--- src/rtl/uart_tx_arbiter_pkg.sv ---
// Shared types for the UART word-write arbiter: FSM states, word width and the
// round-robin winner helper used by uart_rr_pick.
package uart_tx_arbiter_pkg;

  localparam int unsigned WORD_W  = 32;
  localparam int unsigned MAX_REQ = 8;

  typedef enum logic [1:0] {
    IDLE,
    START,
    DRAIN
  } state_e;

  // First set bit at or after ptr, scanning upward with wrap modulo nreq.
  // Offsets are walked from high to low so the last hit is the nearest one.
  function automatic logic [2:0] rr_winner(input logic [MAX_REQ-1:0] req,
                                           input logic [2:0]         ptr,
                                           input logic [3:0]         nreq);
    logic [3:0] idx;
    logic [3:0] off;
    logic [2:0] win;
    win = '0;
    for (int unsigned k = 0; k < MAX_REQ; k++) begin
      off = 4'(MAX_REQ - 1 - k);
      idx = {1'b0, ptr} + off;
      if (idx >= nreq) idx = idx - nreq;
      if ((off < nreq) && req[idx[2:0]]) win = idx[2:0];
    end
    return win;
  endfunction

endpackage

--- src/rtl/uart_tx_arbiter_rr_pick.sv ---
// Combinational winner select for the arbiter: winner index, one-hot grant
// vector and a valid flag; holds no state.
module uart_rr_pick
  import uart_tx_arbiter_pkg::*;
#(
  parameter int unsigned NREQ  = 3,
  parameter int unsigned PTR_W = 2
) (
  input  logic [NREQ-1:0]  req_i,
  input  logic [PTR_W-1:0] ptr_i,
  output logic             valid_o,
  output logic [PTR_W-1:0] win_o,
  output logic [NREQ-1:0]  onehot_o
);

  logic [MAX_REQ-1:0] req_ext;
  logic [2:0]         win_w;

  always_comb begin
    req_ext             = '0;
    req_ext[NREQ-1:0]   = req_i;
    win_w               = rr_winner(req_ext, 3'(ptr_i), 4'(NREQ));
    win_o               = PTR_W'(win_w);
    onehot_o            = NREQ'(1) << win_o;
    valid_o             = |req_i;
  end

endmodule

--- src/rtl/uart_tx_arbiter.sv ---
// Shares the UART transmitter's send/wrdata/busy port between NREQ requesters.
// Define UART_ARB_FIXED_PRIO_EN for lowest-index-wins instead of round-robin.
module uart_tx_arbiter
  import uart_tx_arbiter_pkg::*;
#(
  parameter int unsigned NREQ     = 3,
  parameter int unsigned START_TO = 4
) (
  input  logic                   clk,
  input  logic                   rst_n,
  input  logic [NREQ-1:0]        req,
  input  logic [WORD_W*NREQ-1:0] req_data,
  output logic [NREQ-1:0]        gnt,
  input  logic                   pause,
  output logic                   send,
  output logic [WORD_W-1:0]      wrdata,
  input  logic                   busy,
  output logic                   idle,
  output logic                   to_err
);

  localparam int unsigned PTR_W = (NREQ > 1) ? $clog2(NREQ) : 1;
  localparam int unsigned CNT_W = $clog2(START_TO + 1);

  state_e                state_q;
  logic [CNT_W-1:0]      cnt_q;
  logic [NREQ-1:0]       gnt_q;
  logic                  send_q;
  logic [WORD_W-1:0]     wrdata_q;
  logic                  idle_q;
  logic                  to_err_q;

  logic                  pick_valid;
  logic [PTR_W-1:0]      pick_win;
  logic [NREQ-1:0]       pick_onehot;
  logic [WORD_W-1:0]     words [NREQ];

  always_comb begin
    for (int unsigned i = 0; i < NREQ; i++) begin
      words[i] = req_data[i*WORD_W +: WORD_W];
    end
  end

`ifdef UART_ARB_FIXED_PRIO_EN
  uart_rr_pick #(.NREQ(NREQ), .PTR_W(PTR_W)) u_pick (
    .req_i    (req),
    .ptr_i    ('0),
    .valid_o  (pick_valid),
    .win_o    (pick_win),
    .onehot_o (pick_onehot)
  );
`else
  logic [PTR_W-1:0] ptr_q;
  logic [PTR_W-1:0] ptr_d;

  assign ptr_d = (pick_win == PTR_W'(NREQ - 1)) ? '0 : pick_win + PTR_W'(1);

  always_ff @(posedge clk or negedge rst_n) begin
    if (!rst_n) begin
      ptr_q <= '0;
    end else if (state_q == IDLE && !pause && !busy && pick_valid) begin
      ptr_q <= ptr_d;
    end
  end

  uart_rr_pick #(.NREQ(NREQ), .PTR_W(PTR_W)) u_pick (
    .req_i    (req),
    .ptr_i    (ptr_q),
    .valid_o  (pick_valid),
    .win_o    (pick_win),
    .onehot_o (pick_onehot)
  );
`endif

  always_ff @(posedge clk or negedge rst_n) begin
    if (!rst_n) begin
      state_q  <= IDLE;
      cnt_q    <= '0;
      gnt_q    <= '0;
      send_q   <= 1'b0;
      wrdata_q <= '0;
      idle_q   <= 1'b1;
      to_err_q <= 1'b0;
    end else begin
      gnt_q  <= '0;
      send_q <= 1'b0;
      case (state_q)
        IDLE: begin
          if (!pause && !busy && pick_valid) begin
            send_q   <= 1'b1;
            gnt_q    <= pick_onehot;
            wrdata_q <= words[pick_win];
            cnt_q    <= '0;
            idle_q   <= 1'b0;
            state_q  <= START;
          end
        end
        START: begin
          // cnt_q counts cycles spent in START since the send cycle
          if (busy) begin
            state_q <= DRAIN;
          end else if (cnt_q == CNT_W'(START_TO)) begin
            to_err_q <= 1'b1;
            idle_q   <= 1'b1;
            state_q  <= IDLE;
          end else begin
            cnt_q <= cnt_q + CNT_W'(1);
          end
        end
        DRAIN: begin
          if (!busy) begin
            idle_q  <= 1'b1;
            state_q <= IDLE;
          end
        end
        default: begin
          idle_q  <= 1'b1;
          state_q <= IDLE;
        end
      endcase
    end
  end

  assign gnt    = gnt_q;
  assign send   = send_q;
  assign wrdata = wrdata_q;
  assign idle   = idle_q;
  assign to_err = to_err_q;

endmodule
--- config.mk ---
export PLATFORM = asap7
export DESIGN_NAME = uart_tx_arbiter
export DESIGN_NICKNAME = d
export VERILOG_FILES = /design/src/rtl/uart_tx_arbiter_pkg.sv /design/src/rtl/uart_tx_arbiter_rr_pick.sv /design/src/rtl/uart_tx_arbiter.sv
export SDC_FILE = /design/constraint.sdc
export NUM_CORES = 1
export LEC_CHECK = 0
export BUFFER_PORTS_ARGS = -buffer_cell BUFx2_ASAP7_75t_R
export CORE_UTILIZATION = 44
export CORNER = TC
export DETAILED_ROUTE_END_ITERATION = 12
export GPL_TIMING_DRIVEN = 1
export PLACE_DENSITY = 0.78
export SYNTH_ARGS = -nofsm -noshare
export SYNTH_HDL_FRONTEND = slang
export SYNTH_SLANG_ARGS = --single-unit
--- constraint.sdc ---
# times in ps, capacitances in fF
create_clock -name clk -period 280 [get_ports clk]
set_clock_uncertainty 20 [all_clocks]
set_input_delay 0 -clock clk [delete_from_list [all_inputs] [get_ports clk]]
set_output_delay 0 -clock clk [all_outputs]
set_load 5 [all_outputs]
# Yosys cells after proc, flatten, opt, wreduce, memory -nomap -nowiden
# Cells that the tools add are included.
[totals]
n_memories = 0
register_bits = 45
latch_bits = 0
mem_bits_rw = 0
out_inout_bits = 38
word_cells = 84
romBits = 0
[op_classes]
addsub = 7
reduce_logical = 15
mul = 0
n_lt_le_gt_ge = 7
muxes = 34
n_div = 0
eq_ne = 10
bitwise = 2
n_shift = 1
[ops]
columns = ["op", "count"]
rows = [
  ["binary-select mux 32 bit (select 2 bit)", 1],
  ["two-way mux 32 bit", 2],
  ["two-way mux 3 bit", 8],
  ["two-way mux 2 bit", 8],
  ["< comparator 3 x 4 -> 1 bit (second input constant)", 3],
  ["binary-select mux 1 bit (select 3 bit)", 3],
  ["two-way mux 1 bit", 9],
  [">= comparator 4 x 2 -> 1 bit (second input constant)", 2],
  ["!= test 2 bit (second input constant)", 4],
  ["AND reduction 4 bit", 2],
  ["case mux 2 bit (3 select lines)", 1],
  ["case mux 3 bit (2 select lines)", 1],
  ["AND reduction 3 bit", 2],
  ["subtractor 3 x 2 -> 3 bit (second input constant)", 2],
  ["logical AND 1 bit", 5],
  ["equality test 2 bit (second input constant)", 2],
  ["adder 2 x 1 -> 3 bit (second input constant)", 1],
  ["adder 2 x 2 -> 3 bit (second input constant)", 1],
  ["adder 3 x 1 -> 3 bit (second input constant)", 1],
  ["equality test 3 bit (second input constant)", 1],
  [">= comparator 3 bit (second input constant)", 1],
  ["!= test 3 bit (second input constant)", 1],
  ["inverter 2 -> 3 bit", 1],
  ["case mux 1 bit (3 select lines)", 1],
  ["other kinds (12)", 13],
]

# Logic depth before layout (Yosys ltp)
# Gate-level depths: netlist (run 1).
[depth]
depth_word = 12
mapped_depth = 7
mapped_depth_nobuf = 4

# By module
# From an unflattened synthesis (run 1), not the netlist that was laid out.
[hier_totals]
hier_cells = 285
area_unflattened_um2 = 38.520
[modules_own_cells]
columns = ["mod", "seq_area_each_um2", "n_inst", "area_per_inst_um2", "cells_each"]
rows = [
  ["uart_tx_arbiter", 17.059, 1, 37.427, 273],
  ["uart_rr_pick", 0.000, 1, 1.094, 12],
]

# Worst setup path after synthesis (run 1)
# No wires, ideal clock.
[synth_timing]
kind = "register to register"
start = "register ptr_q[0]"
end = "register wrdata_q[19] (netlist: wrdata[19])"
synth_period_minus_slack_ps = 279.5
t_arrival_ps = 251.0
n_path_buf = 2
stages_incl_launch_ff = 7
setup_time_ps = 8.5
setup_slack_ps = 0.5
cell_sequence = "DFFASRHQNx1 > INVx1 > OR3x1 > OA211x2 > BUFx2 > BUFx3 > AO222x2"
[synth_between]
elab_chain_len = 12
[synth_lines]
columns = ["element", "line_no", "rtl"]
rows = [
  ["from (decl)", "uart_tx_arbiter.sv:53", "logic [PTR_W-1:0] ptr_q;"],
  ["from (signal assigned)", "uart_tx_arbiter.sv:62", "ptr_q <= ptr_d;"],
  ["adder 2 x 2 -> 3 bit", "uart_tx_arbiter_pkg.sv:25", "idx = {1'b0, ptr} + off;"],
  [">= comparator 4 x 2 -> 1 bit or subtractor 3 x 2 -> 3 bit (tied branches)", "uart_tx_arbiter_pkg.sv:26", "if (idx >= nreq) idx = idx - nreq;"],
  ["two-way mux 3 bit", "uart_tx_arbiter_pkg.sv:26", ""],
  ["binary-select mux 1 bit (select 3 bit)", "uart_tx_arbiter_pkg.sv:27", "if ((off < nreq) && req[idx[2:0]]) win = idx[2:0];"],
  ["two-way mux 1 bit (implied by the code)", "uart_tx_arbiter_pkg.sv:27", ""],
  ["two-way mux 2 bit (2 in series)", "uart_tx_arbiter_pkg.sv:27", ""],
  ["two-way mux 2 bit (*)", "uart_tx_arbiter_pkg.sv:27", ""],
  ["inverter 2 -> 3 bit (implied by the code) (*)", "uart_tx_arbiter.sv:92", "wrdata_q <= words[pick_win];"],
  ["binary-select mux 32 bit (select 2 bit) (*)", "uart_tx_arbiter.sv:92", ""],
  ["two-way mux 32 bit (implied by the code) (*) (2 in series)", "uart_tx_arbiter.sv:92", ""],
  ["to (signal assigned)", "uart_tx_arbiter.sv:92", ""],
  ["to (decl)", "uart_tx_arbiter.sv:29", "logic [WORD_W-1:0] wrdata_q;"],
]
# Mark *: on every way between the ends. The rest lies on a longest branch, timed or not. The select of a mux whose other input is x is not followed.
# A chain may end at the register's enable or synchronous reset.

# Worst setup path after layout (run 1)
[layout_timing]
start = "register ptr_q[0]"
end = "register wrdata_q[8] (netlist: wrdata[8])"
# Same word-level chain as after synthesis.

==> results.cfg, run 1 <==
[status]
status = complete, but fails checks
violations = hold timing, setup timing

[synth]
synthTopCellsByCount = INVx1 (49), DFFASRHQNx1 (45), AND3x1 (38), AO22x1 (33), AO222x2 (32)
synth_top_area_cell = DFFASRHQNx1
yosysTopAreaCellShare_pct = 44.6
yosysSeqAreaShare_pct = 44.6
ys_seq_elements = 45
async_reset_ff_share_pct = 100
synthFlopType = DFFASRHQNx1
synth_area_leaders = DFFASRHQNx1 (45%), AO222x2 (15%), AO22x1 (11%)
yosysMostFrequentCell = INVx1
syn_area_um2 = 38.2
ys_warn_count = 1
yosys.cell_types.count = 24
synthesis.instances = 257
syn_area_per_cell_um2 = 0.149

[hold_path]
worstHoldPathType = input port to flip-flop

[clock_network]
clock_sinks = 45
cts_max_path_buffers = 2
cts_root_buf = BUFx2
cts.htree.levels = 2
cts_tree = done
insertion_delay_ps = 59
cts_buffers = 5
clk_pin_slew_worst_paths_ps = 48

[setup_path]
start_kind = flip-flop
r2r_slack_ps = -5
critical_path_class = flip-flop to flip-flop
crit_fanout = 15
crit_arrival_ps = 319
crit_required_ps = 314
setup.worst_path.end_class = flip-flop

[drt]
drc = 0
drt_iter0_markers = 77
num_vias = 4762
drt-wirelength-per-cell_um = 2.00
viasPerCell = 6.49
wirelength_um = 1470
ant_nets = 0
firstDrtPassIters = 4

[sta]
final_hold_viol_count = 29
min_period_ps = 285
drv_slew = 0
layout_setup_ws_ps = -5.24
setup_viol = 18
fin_hold_ws_ps = -25.6
finalCritPeriodShare_pct = 102
max-slew-margin-rel_pct = 67.0
clock.fmax_ghz = 3.51
worst_pin_slew_ps = 106

[pwr]
p_leak_nw = 49.8
p_per_area_nw_per_um2 = 15300
peakVddDrop_v = 0.00483

[place]
globalplace.congestion = 0.566
io_buffer_count = 140
place_ws_ps = 8.87
dp.cells = 498
hpwl_um = 777

[die]
start_util_pct = 44.8
pin_count = 141
die_x_um = 11.3
die_area_um2 = 128
placementRows = 34
die_h_um = 11.3
core-area_um2 = 85.3

[global_route]
grt_pass1_wl_um = 1790
grt.total_usage_pct = 10.9
grt_pass1_vias = 3878
grt_max_degree = 33
grt_overflow = 0

[finish]
drive_gt1_share_pct = 65.3
fin_util_pct = 81.0
n_antenna_cell = 0
syn2layout_area_growth_pct = 80.6
layout.cells.non_filler = 734
num-nets-final = 768

[run]
cap_violations = 0
## repair_timing
action / 4_1_cts / 5_1_grt
setup endpoints to repair: 0 / 10
hold buffers: 103 / 124
resized for setup: 0 / 1
setup buffers: 0 / 1
endpoints found under the hold margin: 85 / 32
## worst max-delay path: stages, from the launching register on
cell	delay, ps
DFFASRHQNx1	81
AO21x1	34
AO221x2	41
BUFx4f	29
AO22x1	30
AO222x2	43
## kinds of logic after synthesis
family / synth area share [%]
other cells: 0.114
flops: 44.6
simple gates: 12.8
buf+inv: 11.6
compound gates: 30.9
## stage by stage
step	TNS [ps]	power (mW)	hold slack [ps]	cell area, um^2
2_1_floorplan	0	0.740	-46.7	40.1
3_3_place_gp	0	0.877	1.25	51.7
3_5_place_dp	0	0.884	2.18	51.7
4_1_cts	0	1.00	-36.9	59.9
5_1_grt	-47.5	1.08	-25.4	69.0
6_report	-44.2	1.05	-25.6	69.0
## cells in the final DEF (no fill, tap or decap), types with 2 or more instances in the layout
cell	count
TIEHIx1	45
OR3x1	3
INVx1	49
AO222x2	32
OR2x2	2
BUFx6f	5
BUFx3	10
OA211x2	2
AO21x1	6
BUFx2	372
DFFASRHQNx1	45
AND2x2	3
NAND2x1	4
AO32x1	2
NOR2x1	3
OA21x2	2
AO22x1	33
AND3x1	38
## area by class of cell
type | instances | area (um^2)
clock inverters | 2 | 0.160
flip-flops and latches | 45 | 17.1
well taps | 68 | 1.98
inverters | 49 | 2.14
fillers | 327 | 16.2
clock buffers | 6 | 0.539
multi-input cells | 136 | 16.7
repair buffers | 383 | 28.5
tie cells | 45 | 1.97
## report_power, final
group          leakage (nW)  internal, mW  switching, mW  total [mW]
clock                 0.759        0.0335         0.0660      0.0996
sequential             7.39         0.290         0.0348       0.325
combinational          41.7         0.288          0.343       0.630
## flip-flops by register name, indices dropped and copies added (netlist names)
| name | count |
|---|---|
| gnt | 3 |
| wrdata | 32 |
| idle | 1 |
| ptr_q | 2 |
| send | 1 |
| cnt_q | 3 |
| to_err | 1 |
| state_q | 2 |
## path summary, 6_finish.rpt
kind	from	endpoint	cells after the start
min reg2reg	to_err$_DFFE_PN0P_	to_err$_DFFE_PN0P_	2
max	ptr_q[0]$_DFFE_PN0P_	wrdata[8]$_DFFE_PN0P_	5
max in group asynchronous	rst_n	idle$_DFFE_PN1P_	7
min in group asynchronous	rst_n	ptr_q[0]$_DFFE_PN0P_	7
max reg2reg	ptr_q[0]$_DFFE_PN0P_	wrdata[8]$_DFFE_PN0P_	5
min	req_data[38]	wrdata[6]$_DFFE_PN0P_	4
## routing by layer
layer | vias to the layer above | routed length (um) | global-route usage (%) | share of wire [%]
M1 | 1732 | - | - | -
M2 | 2443 | 392 | 20.8 | 27
M3 | 488 | 782 | 23.5 | 53
M4 | 97 | 197 | 3.79 | 13
M5 | 2 | 98 | 5.40 | 6.7
M6 | 0 | 0 | 0 | 0
M7 | - | 0 | 0 | 0
(Power assumes the default switching activity.)
==> run 2, diff against run 1 <==
--- a/config.mk
+++ b/config.mk
@@ -9,7 +9,7 @@
 export CORE_UTILIZATION = 44
 export CORNER = TC
 export DETAILED_ROUTE_END_ITERATION = 12
-export GPL_TIMING_DRIVEN = 1
+export GPL_TIMING_DRIVEN = 0
 export PLACE_DENSITY = 0.78
 export SYNTH_ARGS = -nofsm -noshare
 export SYNTH_HDL_FRONTEND = slang
==> run 2 against run 1 <==
The run still ends with hold timing, setup timing unresolved. First-iteration DRC count up 44%. Critical path depth unchanged. Combinational power up 5.1%. Global-route usage up 0.49 points. Design area up 2.7%. Clock-buffer cell count unchanged. Critical path type unchanged. Critical endpoint is now wrdata[7]$_DFFE_PN0P_.
==> results.cfg, run 2 (same netlist as run 1, synthesis figures left out) <==
[drt]
m3_length_um = 833
wl_m2_um = 402
wirelength_um = 1560
num_vias = 4857
drt_iter0_markers = 111
firstDrtPassIters = 6
drc = 0
ant_nets = 0
viasPerCell = 6.46
drt-wirelength-per-cell_um = 2.08
wl_m4_um = 207

[hold_path]
hold_depth = 4
min_to = wrdata[16]$_DFFE_PN0P_
hp-start = req_data[48]
worstHoldPathType = input port to flip-flop

[sta]
worst_pin_slew_ps = 207
rsz0062_at_grt = yes
min_period_ps = 290
tns_ps = -130
fin_hold_ws_ps = -25.3
finalCritPeriodShare_pct = 103
setup_viol = 23
drv_slew = 0
clock.fmax_ghz = 3.45
final_hold_viol_count = 29
layout_setup_ws_ps = -9.69
max-slew-margin-rel_pct = 35.2

[clock_network]
cts_root_buf = BUFx2
clk_pin_slew_worst_paths_ps = 47
cts.htree.levels = 2
clock_sinks = 45
insertion_delay_ps = 59
cts_buffers = 5
cts_tree = done
cts_max_path_buffers = 2

[die]
placementRows = 34
die_h_um = 11.3
pin_count = 141
die_area_um2 = 128
die_x_um = 11.3
start_util_pct = 44.8
core-area_um2 = 85.3

[setup_path]
r2r_slack_ps = -10
worst-r2r-cell-count = 5
reg2reg_from = ptr_q[0]$_DFFE_PN0P_
critical-path-max-stage-delay_ps = 81
crit_buf_inv = 1
crit_arrival_ps = 325
crit_fanout = 10
worst_path_max_delay_cell = DFFASRHQNx1
setup.worst_path.end_class = flip-flop
rr_endpoint = wrdata[7]$_DFFE_PN0P_
cp_top_family = compound AO/OA/AOI/OAI gates
critical_path_class = flip-flop to flip-flop
start_kind = flip-flop
path_cells = AO21x1, AO221x2, BUFx6f, AO22x1, AO222x2
crit_required_ps = 315

[pwr]
p_leak_nw = 52.5
power.total_mw = 1.09
peakVddDrop_v = 0.00525
p_per_area_nw_per_um2 = 15300

[finish]
num-nets-final = 786
fin_area_um2 = 70.9
largest_register_ffs = 32
drive_gt1_share_pct = 66.8
syn2layout_area_growth_pct = 85.4
mostFrequentLayoutCells = BUFx2 (386), INVx1 (48), DFFASRHQNx1 (45), TIEHIx1 (45), AND3x1 (38)
n_antenna_cell = 0
final_common_cell = BUFx2
fillCellCount = 332

[global_route]
grt.total_usage_pct = 11.4
grt_pass1_wl_um = 1850
grt_overflow = 0
grt_pass1_vias = 4027
grt_max_degree = 45

[place]
globalplace.congestion = 0.555
hpwl_um = 792
place_ws_ps = -15.0
dpl_cell_area_um2 = 52.2
io_buffer_count = 138

[run]
cap_violations = 0

[status]
status = complete, but fails checks
violations = hold timing, setup timing
[run 2: worst max path at each step]
| stage | slack [ps] | to | startpoint | cells after the start |
|---|---|---|---|---|
| after floorplan | 0.5 | wrdata[19]$_DFFE_PN0P_ | ptr_q[0]$_DFFE_PN0P_ | 6 |
| after global placement | -12 | wrdata[3]$_DFFE_PN0P_ | ptr_q[0]$_DFFE_PN0P_ | 6 |
| after detailed placement | -15 | wrdata[1]$_DFFE_PN0P_ | ptr_q[0]$_DFFE_PN0P_ | 6 |
| after CTS | -5 | wrdata[6]$_DFFE_PN0P_ | ptr_q[0]$_DFFE_PN0P_ | 6 |
| after global routing | -12 | wrdata[28]$_DFFE_PN0P_ | ptr_q[0]$_DFFE_PN0P_ | 5 |
| final | -10 | wrdata[7]$_DFFE_PN0P_ | ptr_q[0]$_DFFE_PN0P_ | 5 |
[run 2: metrics by stage]
stage	util, %	hold WS, ps	std cells
2_1_floorplan	-	-46.7	301
3_3_place_gp	61.2	7.66	507
3_5_place_dp	61.2	7.94	507
4_1_cts	71.6	-37.1	624
5_1_grt	83.1	-27.0	752
6_report	83.1	-25.3	752
[run 2: final cells by class]
class	count	area, um^2	area share [%]
tie	45	1.97	2.78
buffer	25	2.70	3.81
tap	68	1.98	2.80
sequential	45	17.1	24.1
timing repair buffer	376	27.5	38.8
clock inverter	2	0.146	0.206
inverter	49	2.16	3.05
multi-input combinational	136	16.8	23.7
clock buffer	6	0.569	0.802
[run 2: tightest hold or removal path: cells and delay by family]
kind	cells	cell delay, ps
and+or+nand+nor	1	14
buffers and inverters	1	16
AOI/OAI and AO/OA	2	47
[run 2: per-layer routing]
| metal | share of wire [%] | global-route usage (%) | vias up |
|---|---|---|---|
| M7 | 0 | 0 | - |
| M4 | 13 | 4.18 | 114 |
| M3 | 53 | 23.9 | 476 |
| M2 | 26 | 22.1 | 2499 |
| M1 | - | - | 1768 |
| M6 | 0 | 0 | 0 |
| M5 | 7.7 | 5.86 | 0 |
[run 2: where the power goes]
group / internal (mW) / switching, mW / leakage, nW
Sequential: 0.290 / 0.0333 / 7.39
Clock: 0.0361 / 0.0656 / 0.801
Combinational: 0.305 / 0.357 / 44.3
Total: 0.631 / 0.456 / 52.5
[run 2: repair_timing]
| action | CTS | global route |
|---|---|---|
| setup buffers | 5 | 1 |
| hold endpoints to repair | 85 | 33 |
| hold buffers | 105 | 127 |
| setup endpoints to repair | 32 | 30 |
| gates resized for setup | 7 | 13 |
| pin swaps | 2 | 2 |
